**src/rtl/gc_mem_sched_if.sv**
```systemverilog
// Signal bundle for gc_mem_sched: client requests and returns, both memory ports,
// and the clear handshake. The scheduler takes the slave side.
interface gc_mem_sched_if #(
   parameter int S = 20,
   parameter int K = 128,
   parameter int N = 4
);
   logic [N-1:0]   c_req;
   logic [N-1:0]   c_we;
   logic [N*S-1:0] c_addr;
   logic [N*K-1:0] c_wdata;
   logic [N-1:0]   c_gnt;
   logic [N-1:0]   c_rvalid;
   logic [N-1:0]   c_rmiss;
   logic [N*K-1:0] c_rdata;
   logic           clr_req;
   logic           clr_done;
   logic           mem_wr_en_0;
   logic           mem_wr_en_1;
   logic [S-1:0]   mem_wr_addr_0;
   logic [S-1:0]   mem_wr_addr_1;
   logic [S-1:0]   mem_rd_addr_0;
   logic [S-1:0]   mem_rd_addr_1;
   logic [K-1:0]   mem_wr_data_0;
   logic [K-1:0]   mem_wr_data_1;
   logic           mem_clr;
   logic           mem_rd_ready_0;
   logic           mem_rd_ready_1;
   logic [K-1:0]   mem_rd_data_0;
   logic [K-1:0]   mem_rd_data_1;

   modport slave (
      input  c_req, c_we, c_addr, c_wdata, clr_req,
             mem_rd_ready_0, mem_rd_ready_1, mem_rd_data_0, mem_rd_data_1,
      output c_gnt, c_rvalid, c_rmiss, c_rdata, clr_done,
             mem_wr_en_0, mem_wr_en_1, mem_wr_addr_0, mem_wr_addr_1,
             mem_rd_addr_0, mem_rd_addr_1, mem_wr_data_0, mem_wr_data_1, mem_clr
   );

   modport master (
      output c_req, c_we, c_addr, c_wdata, clr_req,
             mem_rd_ready_0, mem_rd_ready_1, mem_rd_data_0, mem_rd_data_1,
      input  c_gnt, c_rvalid, c_rmiss, c_rdata, clr_done,
             mem_wr_en_0, mem_wr_en_1, mem_wr_addr_0, mem_wr_addr_1,
             mem_rd_addr_0, mem_rd_addr_1, mem_wr_data_0, mem_wr_data_1, mem_clr
   );
endinterface

```
**src/rtl/gc_mem_sched.sv**
```systemverilog
// Label-memory scheduler: round-robin grants of up to two client requests per cycle onto
// two memory ports, tagged read returns after RD_LAT cycles, and a drain-then-clear sequence.
module gc_mem_sched #(
   parameter int S      = 20,
   parameter int K      = 128,
   parameter int N      = 4,
   parameter int RD_LAT = 1
) (
   input  logic          clk,
   input  logic          rst,
   gc_mem_sched_if.slave bus
);

   localparam int CW = $clog2(N);

   typedef enum logic [1:0] {RUN, DRAIN, CLEAR} state_t;

   // The port half of the return tag is the slot index in the pipeline.
   typedef struct packed {
      logic          vld;
      logic          miss;
      logic [CW-1:0] client;
   } tag_t;

   state_t        state_q, state_d;
   logic [CW-1:0] rr_q, rr_d;
   logic          clr_done_q, clr_done_d;
   tag_t [1:0]    pipe_q [RD_LAT];
   tag_t [1:0]    pipe_d [RD_LAT];

   logic [S-1:0]  addr_c  [N];
   logic [K-1:0]  wdata_c [N];
   logic [N-1:0]  busy;
   logic          any_pending;
   logic [N-1:0]  gnt;
   logic [1:0]    slot_vld;
   logic [1:0]    slot_we;
   logic [CW-1:0] slot_cl [2];
   logic [1:0]    rd_ready;
   logic [K-1:0]  rd_data [2];
   logic [1:0]    mwr_en;
   logic [S-1:0]  mwr_addr [2];
   logic [S-1:0]  mrd_addr [2];
   logic [K-1:0]  mwr_data [2];

   assign rd_ready   = {bus.mem_rd_ready_1, bus.mem_rd_ready_0};
   assign rd_data[0] = bus.mem_rd_data_0;
   assign rd_data[1] = bus.mem_rd_data_1;

   always_comb begin
      for (int i = 0; i < N; i++) begin
         addr_c[i]  = bus.c_addr[i*S +: S];
         wdata_c[i] = bus.c_wdata[i*K +: K];
      end
   end

   // NOTE: every always_comb output gets a default first so no path can infer a latch.
   always_comb begin
      busy        = '0;
      any_pending = 1'b0;
      for (int s = 0; s < RD_LAT; s++) begin
         for (int p = 0; p < 2; p++) begin
            if (pipe_q[s][p].vld) begin
               busy[pipe_q[s][p].client] = 1'b1;
               any_pending               = 1'b1;
            end
         end
      end
   end

   // Arbiter: scan from rr; a second candidate that collides with the first ends the scan.
   always_comb begin
      int            c;
      int            last;
      logic [CW-1:0] ci;
      logic [CW-1:0] fi;
      logic          stop;
      logic          allow;
      gnt        = '0;
      slot_vld   = '0;
      slot_we    = '0;
      slot_cl[0] = '0;
      slot_cl[1] = '0;
      rr_d       = rr_q;
      c          = 0;
      last       = 0;
      ci         = '0;
      fi         = '0;
      stop       = 1'b0;
      allow      = rst && (state_q == RUN) && !bus.clr_req;
      for (int i = 0; i < N; i++) begin
         c  = int'(rr_q) + i;
         if (c >= N) c = c - N;
         ci = CW'(c);
         if (allow && !stop && !slot_vld[1] && bus.c_req[ci] && (bus.c_we[ci] || !busy[ci])) begin
            if (!slot_vld[0]) begin
               slot_vld[0] = 1'b1;
               slot_we[0]  = bus.c_we[ci];
               slot_cl[0]  = ci;
               fi          = ci;
               gnt[ci]     = 1'b1;
               last        = c;
            end else if (addr_c[ci] == addr_c[fi] && (bus.c_we[ci] || bus.c_we[fi])) begin
               stop = 1'b1;
            end else begin
               slot_vld[1] = 1'b1;
               slot_we[1]  = bus.c_we[ci];
               slot_cl[1]  = ci;
               gnt[ci]     = 1'b1;
               last        = c;
            end
         end
      end
      if (slot_vld[0]) rr_d = CW'((last + 1) % N);
   end

   always_comb begin
      for (int p = 0; p < 2; p++) begin
         mwr_en[p]   = 1'b0;
         mwr_addr[p] = '0;
         mrd_addr[p] = '0;
         mwr_data[p] = '0;
         if (slot_vld[p]) begin
            if (slot_we[p]) begin
               mwr_en[p]   = 1'b1;
               mwr_addr[p] = addr_c[slot_cl[p]];
               mwr_data[p] = wdata_c[slot_cl[p]];
            end else begin
               mrd_addr[p] = addr_c[slot_cl[p]];
            end
         end
      end
   end

   always_comb begin
      for (int p = 0; p < 2; p++) begin
         pipe_d[0][p].vld    = slot_vld[p] && !slot_we[p];
         pipe_d[0][p].miss   = !rd_ready[p];
         pipe_d[0][p].client = slot_cl[p];
      end
      for (int s = 1; s < RD_LAT; s++) pipe_d[s] = pipe_q[s-1];
   end

   always_comb begin
      logic [N-1:0] rv;
      logic [N-1:0] rm;
      logic [K-1:0] rdat [N];
      rv = '0;
      rm = '0;
      for (int i = 0; i < N; i++) rdat[i] = '0;
      for (int p = 0; p < 2; p++) begin
         if (rst && pipe_q[RD_LAT-1][p].vld) begin
            rv[pipe_q[RD_LAT-1][p].client]   = 1'b1;
            rm[pipe_q[RD_LAT-1][p].client]   = pipe_q[RD_LAT-1][p].miss;
            rdat[pipe_q[RD_LAT-1][p].client] = rd_data[p];
         end
      end
      bus.c_rvalid = rv;
      bus.c_rmiss  = rm;
      bus.c_rdata  = '0;
      for (int i = 0; i < N; i++) bus.c_rdata[i*K +: K] = rdat[i];
   end

   always_comb begin
      state_d    = state_q;
      clr_done_d = 1'b0;
      case (state_q)
         RUN:     if (bus.clr_req) state_d = DRAIN;
         DRAIN:   if (!any_pending) state_d = CLEAR;
         CLEAR: begin
            state_d    = RUN;
            clr_done_d = 1'b1;
         end
         default: state_d = RUN;
      endcase
   end

   // NOTE: sequential state uses non-blocking assignments so every flop samples pre-edge values.
   always_ff @(posedge clk) begin
      if (!rst) begin
         state_q    <= RUN;
         rr_q       <= '0;
         clr_done_q <= 1'b0;
         for (int s = 0; s < RD_LAT; s++) pipe_q[s] <= '0;
      end else begin
         state_q    <= state_d;
         rr_q       <= rr_d;
         clr_done_q <= clr_done_d;
         for (int s = 0; s < RD_LAT; s++) pipe_q[s] <= pipe_d[s];
      end
   end

   assign bus.c_gnt         = gnt;
   assign bus.mem_wr_en_0   = mwr_en[0];
   assign bus.mem_wr_en_1   = mwr_en[1];
   assign bus.mem_wr_addr_0 = mwr_addr[0];
   assign bus.mem_wr_addr_1 = mwr_addr[1];
   assign bus.mem_rd_addr_0 = mrd_addr[0];
   assign bus.mem_rd_addr_1 = mrd_addr[1];
   assign bus.mem_wr_data_0 = mwr_data[0];
   assign bus.mem_wr_data_1 = mwr_data[1];
   assign bus.mem_clr       = rst && (state_q == CLEAR);
   assign bus.clr_done      = clr_done_q;

endmodule
```
**src/flat_wrapper.sv**
```systemverilog
// flat-port wrapper written by rule: the top's interface ports become plain ports
module gc_mem_sched_flat 
#(
   parameter int S      = 20,
   parameter int K      = 128,
   parameter int N      = 4,
   parameter int RD_LAT = 1
)
  (clk, rst, bus_c_req, bus_c_we, bus_c_addr, bus_c_wdata, bus_clr_req, bus_mem_rd_ready_0, bus_mem_rd_ready_1, bus_mem_rd_data_0, bus_mem_rd_data_1, bus_c_gnt, bus_c_rvalid, bus_c_rmiss, bus_c_rdata, bus_clr_done, bus_mem_wr_en_0, bus_mem_wr_en_1, bus_mem_wr_addr_0, bus_mem_wr_addr_1, bus_mem_rd_addr_0, bus_mem_rd_addr_1, bus_mem_wr_data_0, bus_mem_wr_data_1, bus_mem_clr);
  gc_mem_sched_if #(.S(S), .K(K), .N(N)) bus_i ();
  input  logic clk;
  input  logic rst;
  input wire logic [$bits(bus_i.c_req)-1:0] bus_c_req;
  input wire logic [$bits(bus_i.c_we)-1:0] bus_c_we;
  input wire logic [$bits(bus_i.c_addr)-1:0] bus_c_addr;
  input wire logic [$bits(bus_i.c_wdata)-1:0] bus_c_wdata;
  input wire logic [$bits(bus_i.clr_req)-1:0] bus_clr_req;
  input wire logic [$bits(bus_i.mem_rd_ready_0)-1:0] bus_mem_rd_ready_0;
  input wire logic [$bits(bus_i.mem_rd_ready_1)-1:0] bus_mem_rd_ready_1;
  input wire logic [$bits(bus_i.mem_rd_data_0)-1:0] bus_mem_rd_data_0;
  input wire logic [$bits(bus_i.mem_rd_data_1)-1:0] bus_mem_rd_data_1;
  output wire logic [$bits(bus_i.c_gnt)-1:0] bus_c_gnt;
  output wire logic [$bits(bus_i.c_rvalid)-1:0] bus_c_rvalid;
  output wire logic [$bits(bus_i.c_rmiss)-1:0] bus_c_rmiss;
  output wire logic [$bits(bus_i.c_rdata)-1:0] bus_c_rdata;
  output wire logic [$bits(bus_i.clr_done)-1:0] bus_clr_done;
  output wire logic [$bits(bus_i.mem_wr_en_0)-1:0] bus_mem_wr_en_0;
  output wire logic [$bits(bus_i.mem_wr_en_1)-1:0] bus_mem_wr_en_1;
  output wire logic [$bits(bus_i.mem_wr_addr_0)-1:0] bus_mem_wr_addr_0;
  output wire logic [$bits(bus_i.mem_wr_addr_1)-1:0] bus_mem_wr_addr_1;
  output wire logic [$bits(bus_i.mem_rd_addr_0)-1:0] bus_mem_rd_addr_0;
  output wire logic [$bits(bus_i.mem_rd_addr_1)-1:0] bus_mem_rd_addr_1;
  output wire logic [$bits(bus_i.mem_wr_data_0)-1:0] bus_mem_wr_data_0;
  output wire logic [$bits(bus_i.mem_wr_data_1)-1:0] bus_mem_wr_data_1;
  output wire logic [$bits(bus_i.mem_clr)-1:0] bus_mem_clr;
  assign bus_i.c_req = bus_c_req;
  assign bus_i.c_we = bus_c_we;
  assign bus_i.c_addr = bus_c_addr;
  assign bus_i.c_wdata = bus_c_wdata;
  assign bus_i.clr_req = bus_clr_req;
  assign bus_i.mem_rd_ready_0 = bus_mem_rd_ready_0;
  assign bus_i.mem_rd_ready_1 = bus_mem_rd_ready_1;
  assign bus_i.mem_rd_data_0 = bus_mem_rd_data_0;
  assign bus_i.mem_rd_data_1 = bus_mem_rd_data_1;
  assign bus_c_gnt = bus_i.c_gnt;
  assign bus_c_rvalid = bus_i.c_rvalid;
  assign bus_c_rmiss = bus_i.c_rmiss;
  assign bus_c_rdata = bus_i.c_rdata;
  assign bus_clr_done = bus_i.clr_done;
  assign bus_mem_wr_en_0 = bus_i.mem_wr_en_0;
  assign bus_mem_wr_en_1 = bus_i.mem_wr_en_1;
  assign bus_mem_wr_addr_0 = bus_i.mem_wr_addr_0;
  assign bus_mem_wr_addr_1 = bus_i.mem_wr_addr_1;
  assign bus_mem_rd_addr_0 = bus_i.mem_rd_addr_0;
  assign bus_mem_rd_addr_1 = bus_i.mem_rd_addr_1;
  assign bus_mem_wr_data_0 = bus_i.mem_wr_data_0;
  assign bus_mem_wr_data_1 = bus_i.mem_wr_data_1;
  assign bus_mem_clr = bus_i.mem_clr;
  gc_mem_sched #(.S(S), .K(K), .N(N), .RD_LAT(RD_LAT)) u_core (.clk(clk), .rst(rst), .bus(bus_i));
endmodule
```
**config.mk**
```make
export PLATFORM = asap7
export DESIGN_NAME = gc_mem_sched_flat
export DESIGN_NICKNAME = d
export VERILOG_FILES = /design/src/rtl/gc_mem_sched_if.sv /design/src/rtl/gc_mem_sched.sv /design/src/flat_wrapper.sv
export SDC_FILE = /design/constraint.sdc
export NUM_CORES = 1
export LEC_CHECK = 0
export BUFFER_PORTS_ARGS = -buffer_cell BUFx2_ASAP7_75t_R
export CORE_AREA = 1 1 58.5 58.7
export CORNER = TC
export DETAILED_ROUTE_END_ITERATION = 7
export DIE_AREA = 0 0 59.5 59.7
export GPL_ROUTABILITY_DRIVEN = 0
export SKIP_CTS_REPAIR_TIMING = 1
export SLEW_MARGIN = 25
export SYNTH_ARGS = -nofsm -noshare
export SYNTH_HDL_FRONTEND = slang
export SYNTH_SLANG_ARGS = --single-unit
```
**constraint.sdc**
```tcl
# times in ps, capacitances in fF
create_clock -name clk -period 2740 [get_ports clk]
set_input_delay 822 -clock clk [delete_from_list [all_inputs] [get_ports clk]]
set_output_delay 822 -clock clk [all_outputs]
set_load 1 [all_outputs]
```
# Word level (Yosys, flattened, before mapping)
# Memory sizes are Yosys's and may differ from the RTL's.
# Index checks and enable logic that the tools add are counted.
[totals] regBits=5 mem_bits_rw=8 input_bits=861 output_inout_bits=864 wordCells=301 mem_count=1
[classes] n_addsub=8 magnitude_cmp=31 n_eq_ne=7 mux=181 bitwise_logic=17 reduce_logical=53
[memory_table] memory="u_core.pipe_q" depth=1 word_bits=8 rd=1 rd_clocked_by_memory_dff=0 write_ports=1 line_no="gc_mem_sched.sv:28" source="tag_t [1:0] pipe_q [RD_LAT];"
[op_table] cell="2-to-1 mux 128 bit" n=10
[op_table] cell="2-to-1 mux 512 bit" n=2
[op_table] cell="bitwise AND 512 bit" n=1
[op_table] cell="binary-select mux 128 bit (select 2 bit)" n=2
[op_table] cell="bitwise mux 512 bit" n=1
[op_table] cell="demux 128 bit (select 2 bit)" n=2
[op_table] cell="2-to-1 mux 20 bit" n=24
[op_table] cell="binary-select mux 20 bit (select 2 bit)" n=8
[op_table] cell="2-to-1 mux 4 bit" n=19
[op_table] cell="2-to-1 mux 2 bit" n=35
[op_table] cell="== test 20 bit" n=3
[op_table] cell="2-to-1 mux 1 bit" n=54
[op_table] cell="greater-or-equal comparator 3 bit (second input constant)" n=13
[op_table] cell="binary-select mux 1 bit (select 2 bit)" n=15
[op_table] cell="logical AND 1 bit" n=30
[op_table] cell="NOT 2 -> 3 bit" n=10
[op_table] cell="less-than comparator 2 x 3 -> 1 bit (second input constant)" n=9
[op_table] cell="bitwise OR 4 bit" n=5
[op_table] cell="zero test 1 bit" n=13
[op_table] cell="demux 1 bit (select 2 bit)" n=6
[op_table] cell="greater-or-equal comparator 2 x 1 -> 1 bit (second input constant)" n=6
[op_table] cell="2-to-1 mux 8 bit" n=1
[op_table] cell="OR reduction 8 bit" n=1
[op_table] cell="subtractor 2 x 1 -> 2 bit (second input constant)" n=4
[op_table] cell="14 further kinds" n=23

# Logic depth before layout (Yosys ltp)
# Gate-level depths: netlist of the first run.
# An unclocked memory read counts as a cell.
[logic_depth] word_depth=44 ltp_mapped=22 ltp_nobuf=15

# Least setup slack after synthesis of the first run
# Ideal clock, no wire load.
[synth_timing] path_type="in2out" startpoint="input port rst" endpoint="output port bus_mem_wr_data_1[100]" arrival_ps=1404.5 required_time_ps=1918.0 path_slack_ps=513.5 stages=19 n_path_buf=5 cell_sequence="NAND2x1 OR3x1 OR3x1 OR3x1 BUFx3 OA211x2 OR3x1 AO22x1 OR5x1 OR4x1 BUFx3 NAND2x1 OA33x2 BUFx3 OAI21x1 BUFx6f BUFx2 AO221x1 OA211x2"
[synth_via] elab_chain_cells=35 elab_cells_between_ends=90 classes_between="eq/ne: 3; mux: 59; bitwise: 4; reduce/logical: 24"
[synth_lines] element="from (decl)" line_no="flat_wrapper.sv:12" source="input logic rst;"
[synth_lines] element="logical AND 1 bit * (2 in series)" line_no="gc_mem_sched.sv:90" source="allow = rst && (state_q == RUN) && !bus.clr_req;"
[synth_lines] element="logical AND 1 bit (2 in series)" line_no="gc_mem_sched.sv:95" source="if (allow && !stop && !slot_vld[1] && bus.c_req[ci] && (bus.c_we[ci] || !busy[ci])) begin"
[synth_lines] element="2-to-1 mux 2 bit" line_no="gc_mem_sched.sv:95"
[synth_lines] element="NOT 2 -> 3 bit (implied by the code)" line_no="gc_mem_sched.sv:103" source="end else if (addr_c[ci] == addr_c[fi] && (bus.c_we[ci] || bus.c_we[fi])) begin"
[synth_lines] element="binary-select mux 20 bit (select 2 bit)" line_no="gc_mem_sched.sv:103"
[synth_lines] element="2-to-1 mux 20 bit (implied by the code) (2 in series)" line_no="gc_mem_sched.sv:103"
[synth_lines] element="== test 20 bit" line_no="gc_mem_sched.sv:103"
[synth_lines] element="logical AND 1 bit" line_no="gc_mem_sched.sv:103"
[synth_lines] element="[... 15 more ...]"
[synth_lines] element="2-to-1 mux 2 bit" line_no="gc_mem_sched.sv:103"
[synth_lines] element="2-to-1 mux 2 bit" line_no="gc_mem_sched.sv:96" source="if (!slot_vld[0]) begin"
[synth_lines] element="2-to-1 mux 4 bit" line_no="gc_mem_sched.sv:95"
[synth_lines] element="NOT 2 -> 3 bit (implied by the code)" line_no="gc_mem_sched.sv:127" source="mwr_data[p] = wdata_c[slot_cl[p]];"
[synth_lines] element="binary-select mux 128 bit (select 2 bit)" line_no="gc_mem_sched.sv:127"
[synth_lines] element="2-to-1 mux 128 bit (implied by the code) (2 in series)" line_no="gc_mem_sched.sv:127"
[synth_lines] element="2-to-1 mux 128 bit" line_no="gc_mem_sched.sv:124" source="if (slot_we[p]) begin"
[synth_lines] element="2-to-1 mux 128 bit *" line_no="gc_mem_sched.sv:123" source="if (slot_vld[p]) begin"
[synth_lines] element="to (decl)" line_no="flat_wrapper.sv:34" source="output wire logic [$bits(bus_i.mem_wr_data_1)-1:0] bus_mem_wr_data_1;"
# Mark *: on every way between the ends. The rest lies on a longest branch, timed or not. The select of a mux whose other input is x is not followed.

# Worst setup path after layout of the first run
[layout_timing] startpoint="input port rst" endpoint="output port bus_mem_wr_data_1[88]"
# Same word-level chain as after synthesis.

==> reports/metrics.csv, run 1 <==
metric,value,unit
io_pins,1725,
fin_area,514.7,µm²
slew-limit-headroom,0.2052,
crit_buf_inv,6,
fin_nets,5994,
drc,0,
start_util,0.1202,
worst-slew-pin-transition,254.3,ps
power.leakage,503.1,nW
drive_above_1_share,0.6327,
die_x,59.50,µm
holdWs,66.61,ps
cts.sinks,13,
diodes,0,
synthCells,3893,
routed_wl,37780,µm
rsz0062_at_grt,false,
first_pass_iters,5,
viasPerCell,10.06,
crit_fanout,106,
peakVddDrop,0.0007871,V
core_region_area,3304,µm²
grt_pass1_wl,45920,µm
ys_ff_latch,13,
tns,0,ps
crit_chain,"BUFx8, NAND2x1, OR3x1, NOR3x1, BUFx3, AND3x1, BUFx3, OAI21x1, AO221x1, OA31x2, XNOR2x2, AND5x1, AND3x1, OA33x2, BUFx10, BUFx24, OA211x2, AO221x1, OA211x2, BUFx2",
hold_viol,0,
yosysTopAreaCell,OA211x2,
whs_path_depth,1,
slowest_stage,OAI21x1,
hp-start,u_core.state_q[1]$_SDFFE_PN0P_,
crit_arrival,1808,ps
required,1918,ps
cts.path.max_buffers,2,
fmax,380.2,MHz
fin_worst_skew,1.004,ps
synthesis.nets,4754,
die_y,59.70,µm
fin_cells,5773,
cts_tree,built,
min_to,u_core.state_q[1]$_SDFFE_PN0P_,
nFillCells,13960,
first_global_vias,45200,
dp_hpwl,32090,µm
r2r_slack,1660,ps
antenna_left,0,
vias,58100,
synth_top_area_share,0.2017,
cts_root_buf,BUFx16f,
fin_crit,2630,ps
hold_path_class,flop to flop,
r2r-end,u_core.pipe_q[0][4]$_SDFF_PN0_,
finalCritPeriodShare,0.9599,
r2r_cells,16,
drv_cap,0,
grt_usage,0.1185,
cts_made_buffers,3,
h-tree-depth,1,
crit_type,input port to output pin,
ys_types,44,
grt_max_degree,170,
die_area,3552,µm²
rows,213,
slowest_delay,117,ps
dpl.cell_count,5755,
ys_seq_area_frac,0.009541,
avgSynthCellArea,0.1021,µm²
ys.flop_type,DFFHQNx1,
p_per_area,1997,nW/µm²
cp-start-kind,input port,
slew_violations,0,
setup_viol,0,
netlist_area,397.3,µm²
yosys_warnings,1,
first_iter_violations,2406,
r2r_start,u_core.rr_q[0]$_SDFFE_PN0P_,
total_power,1.028,mW
numPortBuffers,1724,
gr-total-overflow,0,
syn_to_final_growth,29.55,%
synthTopCellsByArea,"OA211x2 (20%), AO32x1 (12%), AND2x2 (12%), BUFx2 (10%), AO21x1 (9.2%)",
critical_path.top_delay_family,compound AO/OA/AOI/OAI gates,
placed_area,508.2,µm²
status,"complete, no violations",
clk_pin_slew_worst_paths,9,ps
ys_async_sr_fraction,0,
avgRoutedWirePerCell,6.545,µm
endpoint_kind,output pin,
clk_latency,37,ps
## kinds of logic after synthesis
kind of cell | count (synthesis) | share of synthesized area
flip-flops | 13 | 0.009541
XOR/XNOR | 41 | 0.01659
adder cells (fa/ha/maj) | 1 | 0.0003303
AO/OA/AOI/OAI | 2079 | 0.6070
AND/OR/NAND/NOR | 1085 | 0.2470
buffers and inverters | 674 | 0.1196
## layer usage
metal	vias to the layer above	global-route usage	wire, µm
M2	29720	0.2293	10920
M3	8422	0.1768	13240
M1	18150	-	-
M6	6	0.006624	343
M4	1640	0.1522	11050
M5	158	0.03518	2236
M7	-	0	0
## registers in the layout, indices dropped and copies added, names as in the netlist
| signal | flops |
|---|---|
| u_core.pipe_q | 8 |
| u_core.rr_q | 2 |
| u_core.state_q | 2 |
| u_core.bus.clr_done | 1 |
## power breakdown
part | leakage [nW] | switching [mW] | internal [mW] | total [mW]
registers | 3.14 | 0.00755 | 0.00904 | 0.0166
logic | 498 | 0.526 | 0.475 | 1.00
clock network | 1.60 | 0.00252 | 0.00790 | 0.0104
## placed cells by master, fill, tap and decap left out, types with 42 or more instances in the layout
master,instances
BUFx3,61
OA21x2,87
INVx1,79
AO21x1,419
AO22x1,137
AO221x1,182
AOI21x1,55
AND4x1,48
BUFx2,1724
OR3x1,183
NOR2x1,42
AND2x2,541
OA211x2,687
NAND2x1,113
AND3x1,64
AO32x1,407
## cell type report
type / count / area (µm²) / share of cell area
clock buffers: 4 / 1.035 / 0.002011
multi-input cells: 3206 / 346.0 / 0.6723
inverters: 83 / 3.762 / 0.007308
repair buffers: 1826 / 141.4 / 0.2746
flip-flops and latches: 13 / 3.849 / 0.007478
well taps: 641 / 18.69 / 0.03631
## worst register-to-register path, delay by kind of cell (launching register included)
kind | cells | stage delay, ps
and+or+nand+nor | 5 | 205
DFF | 1 | 124
AOI/OAI and AO/OA | 7 | 501
buffers and inverters | 4 | 245
## worst max-delay path by stage
| stage | slack (ps) | startpoint | cells after the start | end |
|---|---|---|---|---|
| 6_report | 110 | rst | 20 | bus_mem_wr_data_1[88] |
| 2_1_floorplan | 513 | rst | 19 | bus_mem_wr_data_1[100] |
| 3_5_place_dp | 206 | rst | 17 | bus_mem_wr_data_1[88] |
| 5_1_grt | 142 | rst | 20 | bus_mem_wr_data_1[102] |
| 4_1_cts | 203 | rst | 17 | bus_mem_wr_data_1[93] |
| 3_3_place_gp | 210 | bus_c_we[2] | 18 | bus_mem_wr_data_1[102] |
## through the flow
| stage | util | setup WS [ps] |
|---|---|---|
| 4_1_cts | 0.1541 | 203.1 |
| 3_3_place_gp | 0.1537 | 209.8 |
| 6_report | 0.1558 | 110.0 |
| 2_1_floorplan | - | 513.5 |
| 5_1_grt | 0.1558 | 141.7 |
| 3_5_place_dp | 0.1538 | 206.5 |
## synthesized netlist by cell type (8+ instances only)
cell type    n
AND2x2     541
AND3x1      64
AND4x1      48
AND5x1      11
AO211x2     11
AO21x1     420
AO221x1    182
AO22x1     137
AO32x1     407
AOI211x1    25
AOI21x1     55
BUFx2      555
BUFx3       32
DFFHQNx1    13
INVx1       82
NAND2x1    113
NAND3x1      8
NOR2x1      42
NOR3x1       9
OA211x2    687
OA21x2      87
OAI21x1     29
OR2x2       17
OR3x1      183
OR4x1       39
OR5x1        8
XNOR2x2     17
XOR2x2      23
Note: power is estimated with default switching activity, not from simulation.
==> run 2, diff against run 1 <==
Settings changed: CORE_AREA 1 1 58.5 58.7 to 1 1 57.3 57.5, DIE_AREA 0 0 59.5 59.7 to 0 0 58.3 58.5, TNS_END_PERCENT set to 1.
Clock period 2740 ps to 2930 ps, I/O delays scaled along.
==> reports/metrics.csv, run 2 (synthesis gave the netlist of run 1 again) <==
metric,value,unit,change
status,"complete, no violations",,
tns,0,ps,unchanged
cts_made_buffers,3,,unchanged
endpoint_kind,output pin,,
avgRoutedWirePerCell,6.861,µm,+4.8%
r2r-end,u_core.pipe_q[0][4]$_SDFF_PN0_,,
grt_usage,0.1296,,+0.01108
die_y,58.50,µm,-2.0%
slew_violations,0,,unchanged
first_iter_violations,2739,,+14%
fin_ws,158.2,ps,+48.24 ps
r2r_start,u_core.rr_q[0]$_SDFFE_PN0P_,,
die_area,3411,µm²,-4.0%
r2r_cells,15,,-1
clk_latency,38,ps,about the same
numPortBuffers,1724,,unchanged
slowest_stage,NOR2x1,,
finalCritPeriodShare,0.9460,,
fmax,360.8,MHz,
worst-slew-pin-transition,254.3,ps,-0.01543 ps
regMostFlops,u_core.pipe_q,,
first_global_vias,45590,,+0.87%
fin_nets,5994,,unchanged
drive_above_1_share,0.6327,,unchanged
core_region_area,3160,µm²,-4.4%
required,2051,ps,+133 ps
final_common_cell,BUFx2,,
startpoint,rst,,
start_util,0.1257,,+0.005490
peakVddDrop,0.0007424,V,-5.7%
fin_worst_skew,1.081,ps,+0.07652 ps
preCtsSetupSlack,211.2,ps,+4.733 ps
slew-limit-headroom,0.2052,,about the same
setup_viol,0,,unchanged
holdWs,66.51,ps,-0.09500 ps
cp-start-kind,input port,,
drc,0,,unchanged
final_cell_mix,"BUFx2 (1724), OA211x2 (687), AND2x2 (541)",,
grt_pass1_wl,48020,µm,+4.6%
vias,58580,,+0.83%
cts.path.max_buffers,2,,unchanged
r2r_slack,1810,ps,+150 ps
clk_pin_slew_worst_paths,9,ps,about the same
syn_to_final_growth,29.82,%,
rows,208,,-2.3%
power.leakage,507.0,nW,+0.78%
antenna_left,0,,unchanged
crit_type,input port to output pin,,
hold_viol,0,,unchanged
gr-total-overflow,0,,unchanged
viasPerCell,10.17,,+1.1%
crit_fanout,128,,+21%
crit_arrival,1893,ps,+85 ps
cts_tree,built,,
h-tree-depth,1,,unchanged
nFillCells,13440,,-3.7%
rsz0062_at_grt,false,,
grt_max_degree,172,,+1.2%
drv_cap,0,,unchanged
die_x,58.30,µm,-2.0%
slowest_delay,108,ps,-9 ps
largest_reg_flops,8,,unchanged
crit_chain,"BUFx8, NAND2x1, OR3x1, NOR3x1, AND3x1, BUFx3, NOR2x1, AO32x1, OR4x1, AND5x1, AND4x1, AND3x1, OA33x2, BUFx10, BUFx24, OA211x2, AO221x1, OA211x2, BUFx2",,
p_per_area,1894,nW/µm²,-5.1%
cts.sinks,13,,unchanged
dp_hpwl,33380,µm,+4.0%
cp-endpoint,bus_mem_wr_data_1[109],,
cts_root_buf,BUFx16f,,
hold_path_class,flop to flop,,
top_regs,"u_core.pipe_q (8), u_core.rr_q (2), u_core.state_q (2)",,
diodes,0,,unchanged
first_pass_iters,6,,+1
fin_crit,2772,ps,
routed_wl,39510,µm,+4.6%
io_pins,1725,,unchanged
[run 2: cell count changes in the layout (fill, tap and decap cells not counted)]
| cell | delta |
|---|---|
| BUFx3 | -7 |
| BUFx24 | +6 |
| BUFx6f | +5 |
| BUFx10 | -4 |
| BUFx16f | -2 |
| BUFx4f | +2 |
[run 2: final cells by class]
class | count | area (µm²) | area share
Inverter | 83 | 3.762 | 0.007293
Multi-Input combinational cell | 3206 | 346.0 | 0.6709
Clock buffer | 4 | 1.035 | 0.002007
Timing Repair Buffer | 1826 | 142.9 | 0.2770
Sequential cell | 13 | 3.849 | 0.007462
Tap cell | 626 | 18.25 | 0.03539
[run 2: critical path, delay by kind of cell]
kind            cells  cell delay, ps
buf+inv             5             213
simple gates        9             400
compound gates      5             289
[run 2: per-stage QoR]
stage / std cells / util / power [mW] / instance area, µm²
3_3_place_gp: 5732 / 0.1603 / 0.9241 / 506.4
3_5_place_dp: 5738 / 0.1608 / 0.9278 / 508.0
6_report: 5758 / 0.1632 / 0.9771 / 515.8
4_1_cts: 5742 / 0.1611 / 0.9404 / 509.0
5_1_grt: 5758 / 0.1632 / 0.9951 / 515.8
2_1_floorplan: 3893 / - / 0.7166 / 397.3
[run 2: how the worst min path moves through the flow]
stage / from / to / depth (start not counted)
floorplan: u_core.state_q[1]$_SDFFE_PN0P_ / u_core.state_q[1]$_SDFFE_PN0P_ / 1
global placement: u_core.state_q[1]$_SDFFE_PN0P_ / u_core.state_q[1]$_SDFFE_PN0P_ / 1
detailed placement: u_core.state_q[1]$_SDFFE_PN0P_ / u_core.state_q[1]$_SDFFE_PN0P_ / 1
CTS: u_core.state_q[1]$_SDFFE_PN0P_ / u_core.state_q[1]$_SDFFE_PN0P_ / 1
global route: u_core.state_q[1]$_SDFFE_PN0P_ / u_core.state_q[1]$_SDFFE_PN0P_ / 1
finish: u_core.state_q[1]$_SDFFE_PN0P_ / u_core.state_q[1]$_SDFFE_PN0P_ / 1
[run 2: where the power goes]
part	total, mW	internal [mW]	switching [mW]
Combinational	0.950	0.448	0.502
Clock	0.00985	0.00739	0.00246
Sequential	0.0170	0.00845	0.00852
Total	0.977	0.464	0.513
[run 2: routing by layer]
| layer | up-vias | global-route usage | routed length, µm |
|---|---|---|---|
| M6 | 20 | 0.01297 | 487 |
| M1 | 18150 | - | - |
| M3 | 8833 | 0.1972 | 14010 |
| M7 | - | 0 | 1 |
| M2 | 29630 | 0.2267 | 10370 |
| M4 | 1812 | 0.1477 | 10420 |
| M5 | 142 | 0.07621 | 4221 |
